<file path="config.mk">
export PLATFORM = asap7
export DESIGN_NAME = store_buffer
export DESIGN_NICKNAME = d
export VERILOG_FILES = /design/src/rtl/sb_pkg.sv /design/src/rtl/sb_fwd_match.sv /design/src/rtl/store_buffer.sv
export SDC_FILE = /design/constraint.sdc
export NUM_CORES = 1
export LEC_CHECK = 0
export ABC_AREA = 1
export BUFFER_PORTS_ARGS = -buffer_cell BUFx2_ASAP7_75t_R
export CORE_ASPECT_RATIO = 1.75
export CORE_MARGIN = 0.75
export CORE_UTILIZATION = 64
export CORNER = TC
export DETAILED_ROUTE_END_ITERATION = 8
export PLACE_DENSITY_LB_ADDON = 0.12
export SETUP_SLACK_MARGIN = 2.0
export SLEW_MARGIN = 15
export SYNTH_ARGS = -nofsm -noshare
export SYNTH_HDL_FRONTEND = slang
export SYNTH_SLANG_ARGS = --single-unit
</file>
<file path="constraint.sdc">
# times in ps, capacitances in fF
create_clock -name Clk -period 730 [get_ports Clk]
set_clock_uncertainty 15 [all_clocks]
set_input_delay 146 -clock Clk [delete_from_list [all_inputs] [get_ports Clk]]
set_output_delay 146 -clock Clk [all_outputs]
set_load 1 [all_outputs]
</file>
<file path="src/rtl/sb_pkg.sv">
// sb_pkg: shared types, default sizes and pointer helper for the store buffer.
//   sb_entry_t : one buffered store {addr, data}
//   ptr_inc    : ring-pointer increment with wrap modulo depth
package sb_pkg;
    localparam int SB_DEPTH = 4;
    localparam int SB_AW = 5;
    localparam int SB_DW = 32;
    typedef struct packed {
        logic [SB_AW-1:0] addr;
        logic [SB_DW-1:0] data;
    } sb_entry_t;
    function automatic int ptr_inc(input int p, input int depth);
        return (p + 1) % depth;
    endfunction
endpackage

</file>
<file path="src/rtl/sb_fwd_match.sv">
// sb_fwd_match: finds the youngest valid buffered store whose address matches a load.
//   entries : ring of buffered stores
//   head    : index of the oldest valid entry
//   count   : number of valid entries starting at head
//   addr    : load word address
//   hit     : some valid entry matches
//   data    : data of the youngest matching entry (zero when no hit)
module sb_fwd_match
    import sb_pkg::*;
#(
    parameter int DEPTH = SB_DEPTH,
    parameter int AW = SB_AW,
    parameter int DW = SB_DW,
    localparam int PW = $clog2(DEPTH),
    localparam int CW = $clog2(DEPTH + 1)
) (
    input  sb_entry_t       entries [DEPTH],
    input  logic [PW-1:0]   head,
    input  logic [CW-1:0]   count,
    input  logic [AW-1:0]   addr,
    output logic            hit,
    output logic [DW-1:0]   data
);
    logic [PW-1:0] idx;
    // Walk oldest to youngest so a later match overrides an earlier one.
    always_comb begin
        hit = 1'b0;
        data = '0;
        idx = '0;
        for (int i = 0; i < DEPTH; i++) begin
            idx = head + PW'(i);
            if (CW'(i) < count && entries[idx].addr == addr) begin
                hit = 1'b1;
                data = entries[idx].data;
            end
        end
    end
endmodule

</file>
<file path="src/rtl/store_buffer.sv">
// store_buffer: posted-write FIFO between the CPU and a single-port data memory.
//   Clk, Rst            : clock, synchronous active-high reset
//   Cpu_Addr/Din/We/Re  : CPU load/store request
//   Ld_Dout             : load result (youngest buffered store, else memory)
//   Stall               : store refused because the buffer is full
//   Mem_Addr/Din/We     : data memory port, Mem_Dout its asynchronous read data
//   Empty, Count        : occupancy status
module store_buffer
    import sb_pkg::*;
#(
    parameter int DEPTH = SB_DEPTH,
    parameter int AW = SB_AW,
    parameter int DW = SB_DW,
    localparam int PW = $clog2(DEPTH),
    localparam int CW = $clog2(DEPTH + 1)
) (
    input  logic          Clk,
    input  logic          Rst,
    input  logic [31:0]   Cpu_Addr,
    input  logic [DW-1:0] Cpu_Din,
    input  logic          Cpu_We,
    input  logic          Cpu_Re,
    output logic [DW-1:0] Ld_Dout,
    output logic          Stall,
    output logic [31:0]   Mem_Addr,
    output logic [DW-1:0] Mem_Din,
    output logic          Mem_We,
    input  logic [DW-1:0] Mem_Dout,
    output logic          Empty,
    output logic [CW-1:0] Count
);
    sb_entry_t entries [DEPTH];
    logic [PW-1:0] head, tail;
    logic [CW-1:0] count;
    logic full, push, drain, hit;
    logic [DW-1:0] fwd_data;

    assign full = count == CW'(DEPTH);
    assign push = Cpu_We & ~full;
    // A load owns the memory port; otherwise the oldest store drains.
    assign drain = ~Cpu_Re & (count != '0);
    assign Stall = Cpu_We & full;
    assign Mem_We = drain;
    assign Mem_Addr = 32'(drain ? entries[head].addr : Cpu_Addr[AW-1:0]);
    assign Mem_Din = drain ? entries[head].data : '0;
    assign Ld_Dout = hit ? fwd_data : Mem_Dout;
    assign Empty = count == '0;
    assign Count = count;

    sb_fwd_match #(.DEPTH(DEPTH), .AW(AW), .DW(DW)) u_fwd (
        .entries(entries),
        .head(head),
        .count(count),
        .addr(Cpu_Addr[AW-1:0]),
        .hit(hit),
        .data(fwd_data)
    );

    always_ff @(posedge Clk) begin
        if (Rst) begin
            head <= '0;
            tail <= '0;
            count <= '0;
        end else begin
            if (push) tail <= PW'(ptr_inc(32'(tail), DEPTH));
            if (drain) head <= PW'(ptr_inc(32'(head), DEPTH));
            count <= count + CW'(push) - CW'(drain);
        end
    end

    // Entry contents need no reset; only head/tail/count define validity.
    always_ff @(posedge Clk) begin
        if (push) entries[tail] <= '{addr: Cpu_Addr[AW-1:0], data: Cpu_Din};
    end
endmodule

</file>
Word-level counts from Yosys, hierarchy flattened:

Index checks and enable logic that the tools add are counted.

* bits in read-only memories: 0
* output and inout port bits: 102
* bits in latches: 0
* register bits: 155
* memories: 0
* input bits: 100
* RAM bits: 0

* bitwise gates (word level): 10
* $add $sub $neg: 7
* multipliers: 0
* equal/unequal tests: 5
* reduce and logical (&&, ||, !) cells: 7
* mux-type cells: 26
* magnitude comparators: 10
* shift operators: 0
* div/mod/pow operators: 0

Operators by type and width (number)
* $mux W37: 9
* $bmux W37 S2: 4
* $mux W32: 6
* $bwmux W148: 1
* $demux W37 S2: 1
* $eq A5 B5 Y1: 4
* $ge A3 B3 Y1 const B: 5
* $not A2 Y3: 5
* $add A2 B1 Y2 const B: 3
* $lt A1 B3 Y1 const A: 2
* $lt A2 B3 Y1 const A: 2
* $logic_and A1 B1 Y1: 5
* $mux W5: 1
* $add A2 B2 Y2 const B: 2
* $mux W1: 4
* $add A3 B1 Y3: 1
* $and A1 B1 Y1: 3
* $eq A3 B3 Y1 const B: 1
* $logic_not A3 Y1: 1
* $lt A3 B1 Y1 const B: 1
* $reduce_bool A3 Y1: 1
* $sub A3 B1 Y3: 1
* $not A1 Y1: 2

Logic depth before layout (Yosys ltp):

Gate-level depths: netlist of run 1.

* word-level depth: 11
* mapped depth: 14
* mapped depth without buffers: 12

Modules after synthesis:

Synthesis of run 1 repeated with hierarchy kept, for this count alone.

* cells, all modules: 2145
* area, all modules: 223.234 sq um

Modules (own cells, without submodules)
* store_buffer: times used 1, cells an instance 1026, area an instance 119.119 sq um
* sb_fwd_match: times used 1, cells an instance 1119, area an instance 104.116 sq um

Worst setup path after synthesis of run 1:

No wires, ideal clock.

* path type: input to output
* start point: input port Cpu_Addr[4]
* end point: output port Ld_Dout[10]
* setup slack: 159.3 ps
* stages: 11
* data arrival time: 409.7 ps
* buffers on the path: 2
* cells stage by stage: BUFx2 > INVx1 > AOI21x1 > NOR2x1 > NOR2x1 > NAND3x2 > INVx2 > BUFx2 > AOI21x1 > OAI21x1 > NAND2x2

* longest elaborated chain between the ends: 7
* elaborated cells on any way between the ends: 17

RTL lines
* from (decl): RTL line store_buffer.sv:19 `input logic [31:0] Cpu_Addr,`
* $eq A5 B5 Y1: RTL line sb_fwd_match.sv:32 `if (CW'(i) < count && entries[idx].addr == addr) begin`
* $logic_and A1 B1 Y1: RTL line sb_fwd_match.sv:32
* $mux W32 / $mux W1 (equally long branches) (4 in a row): RTL line sb_fwd_match.sv:32
* $mux W32 (*): RTL line store_buffer.sv:46 `assign Ld_Dout = hit ? fwd_data : Mem_Dout;`
* to (decl): RTL line store_buffer.sv:23 `output logic [DW-1:0] Ld_Dout,`

Every way passes the cells marked *; elsewhere a longest branch is shown, timed or not.

Final worst setup path of run 1:

* start point: register head[0]
* end point: output port Ld_Dout[23]

* longest elaborated chain between the ends: 11
* elaborated cells on any way between the ends: 36

RTL lines
* from (decl): RTL line store_buffer.sv:33 `logic [PW-1:0] head, tail;`
* from (signal assigned): RTL line store_buffer.sv:66 `if (drain) head <= PW'(ptr_inc(32'(head), DEPTH));`
* $add A2 B1 Y2 / $not A2 Y3 (equally long branches): RTL line sb_fwd_match.sv:31, sb_fwd_match.sv:32, sb_fwd_match.sv:34
* $not A2 Y3 (implied by the code) / $bmux W37 S2 (equally long branches): RTL line sb_fwd_match.sv:32, sb_fwd_match.sv:34
* $bmux W37 S2 / $mux W37 (equally long branches): RTL line sb_fwd_match.sv:32, sb_fwd_match.sv:34
* $mux W37 (on tied branches): RTL line sb_fwd_match.sv:32, sb_fwd_match.sv:34
* $mux W37 (implied by the code) / $eq A5 B5 Y1 (equally long branches): RTL line sb_fwd_match.sv:32
* $eq A5 B5 Y1 / $logic_and A1 B1 Y1 (equally long branches): RTL line sb_fwd_match.sv:32
* $logic_and A1 B1 Y1, or another cell as far along: RTL line sb_fwd_match.sv:32
* $mux W32 / $mux W1 (equally long branches) (3 in a row): RTL line sb_fwd_match.sv:32
* $mux W32 (*): RTL line store_buffer.sv:46

Every way passes the cells marked *; elsewhere a longest branch is shown, timed or not. The select of a mux whose other input is x is not followed.

==> reports/results.txt, run 1 <==
power per unit of standard cell area: 11100 mW/mm2
number of pins with negative max-slew slack in the final report: 0
placement row count: 86
CP endpoint kind: output port
number of iterations in the first detailed-routing pass: 3
drc violations: 0
placed wire-length estimate: 2810 um
die outline height: 24.8 um
clock latency on the worst-skew pair: 81 ps
cell depth of the worst flop-to-flop path: 8
number of cells on the worst hold path: 2
area enclosed by the die boundary: 367 um2
sequential element share of the synthesized area: 22.8%
Simple-Gate Fraction of Synth Area: 34.4%
final cycle utilization of the critical path: 98.4%
diodes inserted: 0
crit path launch type: register
fraction of synthesized cell area in xor and xnor cells: 0.668%
hold-fix buffers at CTS: 0
clock-pin slew reported for the worst setup and hold paths after clock tree synthesis: 15 ps
classification of the worst-slack hold path: register to register
grt total ovfl: 0
type of the worst setup path: register to output port
Antenna Nets Post-Route: 0
post-layout instance count excluding filler cells: 2079
upper clock frequency limit: 1390 MHz
reg-to-reg setup timing slack: 287 ps
pin count of the biggest net entering global routing: 96
instance count after placement with tap cells included: 2037
Final Hold Violating Endpoints: 0
Tot Pwr: 2390 uW
critical path data arrival time: 557 ps
fin crit period: 718 ps
final total negative setup slack: 0 ps
Mapped Cells: 1830
post-layout net count: 1995
Post-Synthesis Mean Instance Area: 0.108 um2
result of the run: finished clean
number of top-level pins: 202
via count of the first global-routing pass: 14.0k
synth-to-layout area growth: 8.54%
DR iter-0 viols: 223
floorplan die width: 14.8 um
wire length of the first global-routing pass: 6670 um
crit path max fanout: 95
overall track demand over capacity in global routing: 14.2%
clock buffer depth: 2
Data required, critical path: 569 ps
number of violations of the max-capacitance limit: 0
Ys Warns: 1
number of distinct standard cells referenced by the synthesized netlist: 31
Post-DP Area: 206 um2
largest family of logic cells by synthesized area: simple AND/OR/NAND/NOR gates
CTS Root Cell: BUFx8_ASAP7_75t_R
final number of setup-violating endpoints: 0
mean number of vias per cell: 7.09
netlist area before placement: 198 um2
Max-slew headroom: 29.2%
clock tree sinks: 155
flop and latch count out of synthesis: 155
TritonCTS clock tree: done
synthesized-area fraction occupied by adder cells: 0.103%
H-tree levels: 4
setup repair after global routing missed its margin: no
slew at the pin with the worst max-slew slack: 226 ps
Design Area, Final: 215 um2
Vias: 14.7k
initial standard-cell utilization of the core: 64.4%
Leak: 0.190 uW
core box area: 308 um2
peak ir drop on the vdd network: 3.12 mV
share of cells above drive strength 1: 29.6%
DRT Wirelength: 4160 um
total of buffers placed on input and output ports: 147
number of buffers added by the clock tree synthesis step: 17
placer's final routability congestion estimate: 0.557
post-synthesis compound-gate area fraction: 32.4%
average wire per standard cell: 2.00 um
==> cells in the mapped netlist <==
library cell	count	share of area (%)
AO21x1_ASAP7_75t_R	313	14
NOR2x1_ASAP7_75t_R	278	12
BUFx4f_ASAP7_75t_R	4	0.24
INVx1_ASAP7_75t_R	132	2.9
DFFHQNx1_ASAP7_75t_R	155	23
BUFx5_ASAP7_75t_R	1	0.059
NOR2x2_ASAP7_75t_R	6	0.44
TIELOx1_ASAP7_75t_R	1	0.022
NOR3x1_ASAP7_75t_R	4	0.32
AOI21x1_ASAP7_75t_R	133	7.8
OA21x2_ASAP7_75t_R	71	3.7
NAND2x1_ASAP7_75t_R	130	5.7
FAx1_ASAP7_75t_R	1	0.10
NAND3x2_ASAP7_75t_R	1	0.15
INVx8_ASAP7_75t_R	1	0.073
XOR2x1_ASAP7_75t_R	3	0.26
BUFx3_ASAP7_75t_R	18	0.79
OR3x1_ASAP7_75t_R	1	0.044
OAI21x1_ASAP7_75t_R	120	7.1
AND4x1_ASAP7_75t_R	1	0.051
INVx2_ASAP7_75t_R	2	0.059
XNOR2x2_ASAP7_75t_R	1	0.081
BUFx6f_ASAP7_75t_R	7	0.51
AND2x2_ASAP7_75t_R	232	10
NAND3x1_ASAP7_75t_R	38	3.1
XOR2x2_ASAP7_75t_R	4	0.32
BUFx2_ASAP7_75t_R	137	5.0
AO21x2_ASAP7_75t_R	1	0.051
NAND2x2_ASAP7_75t_R	21	1.5
OR2x2_ASAP7_75t_R	2	0.088
AND3x1_ASAP7_75t_R	11	0.48
==> stage by stage <==
step	hold slack (ps)	setup WS, ps	util, %
after floorplan	52.5	159	-
after global placement	53.8	80.0	66.7
after detailed placement	53.8	78.2	66.7
after CTS	54.3	3.92	69.4
after global routing	55.4	4.01	69.8
final	54.3	11.6	69.8
==> sequential cells by signal, summed over array words and instances (netlist names) <==
| register | cells |
|---|---|
| Count | 3 |
| head | 2 |
| tail | 2 |
| entries | 148 |
==> logic make-up after synthesis <==
logic type | after synthesis
flops | 155
simple gates | 725
fa+ha+maj | 1
xor+xnor | 8
buf+inv | 302
other cells | 1
compound gates | 638
==> worst max-delay path, cell delays in order (launching register included) <==
cell and delay [ps]:
DFFHQNx3_ASAP7_75t_R 86, BUFx16f_ASAP7_75t_R 46, BUFx3_ASAP7_75t_R 94, NOR2x1_ASAP7_75t_R 29, AO21x1_ASAP7_75t_R 31, AND2x2_ASAP7_75t_R 22, AO21x1_ASAP7_75t_R 28, NAND3x1_ASAP7_75t_R 23
NOR2x1_ASAP7_75t_R 17, OAI21x1_ASAP7_75t_R 20, NAND2x2_ASAP7_75t_R 10, BUFx2_ASAP7_75t_R 20
==> what timing repair did <==
item / CTS / global route
cloned: 1 / 0
pin swaps: 1 / 2
resized for setup: 3 / 13
setup endpoints to repair: 19 / 32
setup buffers: 0 / 9
==> cell usage in the layout (no fill, tap or decap) <==
cell and n:
XNOR2x2_ASAP7_75t_R 1, NAND2x1_ASAP7_75t_R 129, DFFHQNx3_ASAP7_75t_R 1, OR3x1_ASAP7_75t_R 1, INVx5_ASAP7_75t_R 4, XOR2x1_ASAP7_75t_R 3, OAI21x1_ASAP7_75t_R 120, INVx3_ASAP7_75t_R 4
BUFx24_ASAP7_75t_R 3, BUFx10_ASAP7_75t_R 3, NOR2x2_ASAP7_75t_R 9, BUFx4f_ASAP7_75t_R 3, CKINVDCx11_ASAP7_75t_R 1, BUFx16f_ASAP7_75t_R 17, OR2x2_ASAP7_75t_R 2, AO21x2_ASAP7_75t_R 1
AND2x2_ASAP7_75t_R 232, AND3x1_ASAP7_75t_R 11, XNOR2x1_ASAP7_75t_R 1, BUFx2_ASAP7_75t_R 148, NOR3x1_ASAP7_75t_R 4, NAND2x2_ASAP7_75t_R 22, BUFx3_ASAP7_75t_R 21, FAx1_ASAP7_75t_R 1
AND4x1_ASAP7_75t_R 1, XOR2x2_ASAP7_75t_R 4, NAND3x1_ASAP7_75t_R 38, BUFx8_ASAP7_75t_R 2, AOI21x1_ASAP7_75t_R 133, AO21x1_ASAP7_75t_R 313, NOR2x1_ASAP7_75t_R 275, TIELOx1_ASAP7_75t_R 27
INVx6_ASAP7_75t_R 2, BUFx6f_ASAP7_75t_R 12, NAND3x2_ASAP7_75t_R 1, DFFHQNx2_ASAP7_75t_R 1, OA21x2_ASAP7_75t_R 71, DFFHQNx1_ASAP7_75t_R 153, INVx1_ASAP7_75t_R 132
==> path summary, 6_finish.rpt <==
path	start	endpoint
setup / recovery	head[0]	Ld_Dout[23]
hold / removal	entries[12]	entries[12]
setup reg to reg	Count[1]	entries[25]
hold reg to reg	entries[12]	entries[12]
==> final cells by class <==
type	count	area [um2]
multi-input combinational	1373	134
tap	172	5.02
inverter	135	6.30
tie	27	1.18
sequential	155	45.2
timing repair buffer	185	15.3
clock inverter	8	0.787
clock buffer	24	7.13
fill	1786	93.0
==> power breakdown <==
| part | internal (uW) | switching, uW | total [uW] |
|---|---|---|---|
| logic | 700 | 758 | 1460 |
| registers | 470 | 132 | 602 |
| clock network | 214 | 118 | 332 |
==> layer usage <==
metal  vias up  routed length, um  global-route usage, %
M1        5985                  -                      -
M2        7966               1380                   29.1
M3         706               2310                   33.5
M4          89                378                   2.29
M5           0                 87                   2.98
M6           0                  0                      0
M7           -                  0                      0
(Power assumes the default switching activity.)
==> run 2: changes to the inputs <==
CORE_UTILIZATION = 55   (was 64)
GPL_TIMING_DRIVEN = 0   (was unset)
==> reports/results.txt, run 2 (synthesis results as in run 1) <==
power per unit of standard cell area: 11000 mW/mm2
largest reg by FF count: entries
CTS Root Cell: BUFx8_ASAP7_75t_R
average wire per standard cell: 2.37 um
Design Area, Final: 223 um2
Leak: 0.199 uW
final total negative setup slack: 0 ps
mean number of vias per cell: 7.09
Crit. Startpoint: head[0]
hold-fix buffers at CTS: 0
floorplan die width: 15.9 um
Vias: 15.7k
number of top-level pins: 202
Final Hold Violating Endpoints: 0
clock latency on the worst-skew pair: 81 ps
number of violations of the max-capacitance limit: 0
number of buffers added by the clock tree synthesis step: 17
total of buffers placed on input and output ports: 144
final number of setup-violating endpoints: 0
setup repair after global routing missed its margin: no
post-route setup slack: 66.0 ps
DR iter-0 viols: 225
placed wire-length estimate: 4100 um
clock-pin slew reported for the worst setup and hold paths after clock tree synthesis: 15 ps
Reg-to-Reg Start: Count[1]
DRT Wirelength: 5240 um
upper clock frequency limit: 1510 MHz
synth-to-layout area growth: 12.3%
classification of the worst-slack hold path: register to register
clock buffer depth: 2
post-CTS setup repair buffer count: 0
beginning of the worst hold path: entries[4]
placement row count: 92
share of cells above drive strength 1: 33.7%
CP endpoint kind: output port
most frequent cells in the layout: 313 x AO21x1_ASAP7_75t_R, 282 x BUFx2_ASAP7_75t_R, 278 x NOR2x1_ASAP7_75t_R, 232 x AND2x2_ASAP7_75t_R, 155 x DFFHQNx1_ASAP7_75t_R
Data required, critical path: 569 ps
overall track demand over capacity in global routing: 15.2%
Post-DP Area: 215 um2
grt total ovfl: 0
Max-slew headroom: 71.7%
post-cts repair resize count: 0
via count of the first global-routing pass: 14.8k
fin crit period: 664 ps
leading cell type in the layout, fill and taps excluded: AO21x1_ASAP7_75t_R
result of the run: finished clean
final cell utilization of the core: 62.7%
post-layout net count: 2120
initial standard-cell utilization of the core: 55.8%
H-tree levels: 4
peak ir drop on the vdd network: 3.35 mV
crit path max fanout: 10
core box area: 355 um2
diodes inserted: 0
max reg flops: 148
TritonCTS clock tree: done
drc violations: 0
area enclosed by the die boundary: 422 um2
critical path data arrival time: 503 ps
wire length of the first global-routing pass: 7860 um
crit path launch type: register
number of iterations in the first detailed-routing pass: 4
clock tree sinks: 155
placer's final routability congestion estimate: 0.614
die outline height: 26.6 um
final cycle utilization of the critical path: 91.0%
fillcell total: 2045
number of pins with negative max-slew slack in the final report: 0
Antenna Nets Post-Route: 0
Post-Place Setup Slack: 85.5 ps
pin count of the biggest net entering global routing: 17
type of the worst setup path: register to output port
slew at the pin with the worst max-slew slack: 90.4 ps
## run 2: changes by cell type in the layout (fill, tap and decap cells not counted), sizes merged
| cell | delta |
|---|---|
| XNOR2 | -1 |
| BUF | +124 |
| INV | +2 |
## run 2: critical path, stage by stage, from the launching register on
cell                  delay (ps)
DFFHQNx1_ASAP7_75t_R          54
BUFx6f_ASAP7_75t_R            26
BUFx4f_ASAP7_75t_R            31
NOR2x1_ASAP7_75t_R            23
INVx1_ASAP7_75t_R             21
NAND3x1_ASAP7_75t_R           13
AOI21x1_ASAP7_75t_R           18
NOR3x1_ASAP7_75t_R            24
NAND3x2_ASAP7_75t_R           40
INVx2_ASAP7_75t_R             29
BUFx2_ASAP7_75t_R             48
AOI21x1_ASAP7_75t_R           24
OAI21x1_ASAP7_75t_R           20
NAND2x2_ASAP7_75t_R           15
BUFx2_ASAP7_75t_R             19
## run 2: layout make-up
| cell class | instances | area, um2 | share of cell area [%] |
|---|---|---|---|
| Tap cell | 184 | 5.37 | 2.41 |
| Multi-Input combinational cell | 1372 | 134 | 60.2 |
| Tie cell | 27 | 1.18 | 0.530 |
| Inverter | 135 | 6.04 | 2.71 |
| Buffer | 167 | 13.2 | 5.91 |
| Timing Repair Buffer | 144 | 10.5 | 4.71 |
| Clock buffer | 22 | 6.17 | 2.77 |
| Clock inverter | 10 | 1.17 | 0.523 |
| Sequential cell | 155 | 45.2 | 20.3 |
## run 2: worst paths after layout
| kind | to | slack, ps | depth (start not counted) |
|---|---|---|---|
| setup / recovery | Ld_Dout[4] | 66 | 14 |
| hold / removal | entries[4] | 55 | 2 |
| setup reg to reg | entries[25] | 335 | 10 |
| hold reg to reg | entries[4] | 55 | 2 |
## run 2: metal layers
| layer | vias to the layer above | GRT usage (%) | routed length, um |
|---|---|---|---|
| M1 | 6238 | - | - |
| M2 | 8480 | 30.4 | 1720 |
| M3 | 895 | 36.4 | 2950 |
| M4 | 104 | 2.63 | 464 |
| M5 | 0 | 3.03 | 119 |
| M6 | 0 | 0 | 0 |
| M7 | - | 0 | 0 |
## run 2: power breakdown
part           internal (uW)  total [uW]  switching (uW)
Sequential               469         599             130
Clock                    185         305             120
Combinational            726        1540             816
Total                   1380        2450            1070
## run 2: metrics by stage
step / std cells / hold slack (ps) / power (uW)
floorplan: 1856 / 52.5 / 1910
global placement: 2184 / 53.7 / 2120
detailed placement: 2184 / 54.1 / 2130
CTS: 2216 / 54.6 / 2440
global route: 2216 / 56.3 / 2530
finish: 2216 / 54.8 / 2450
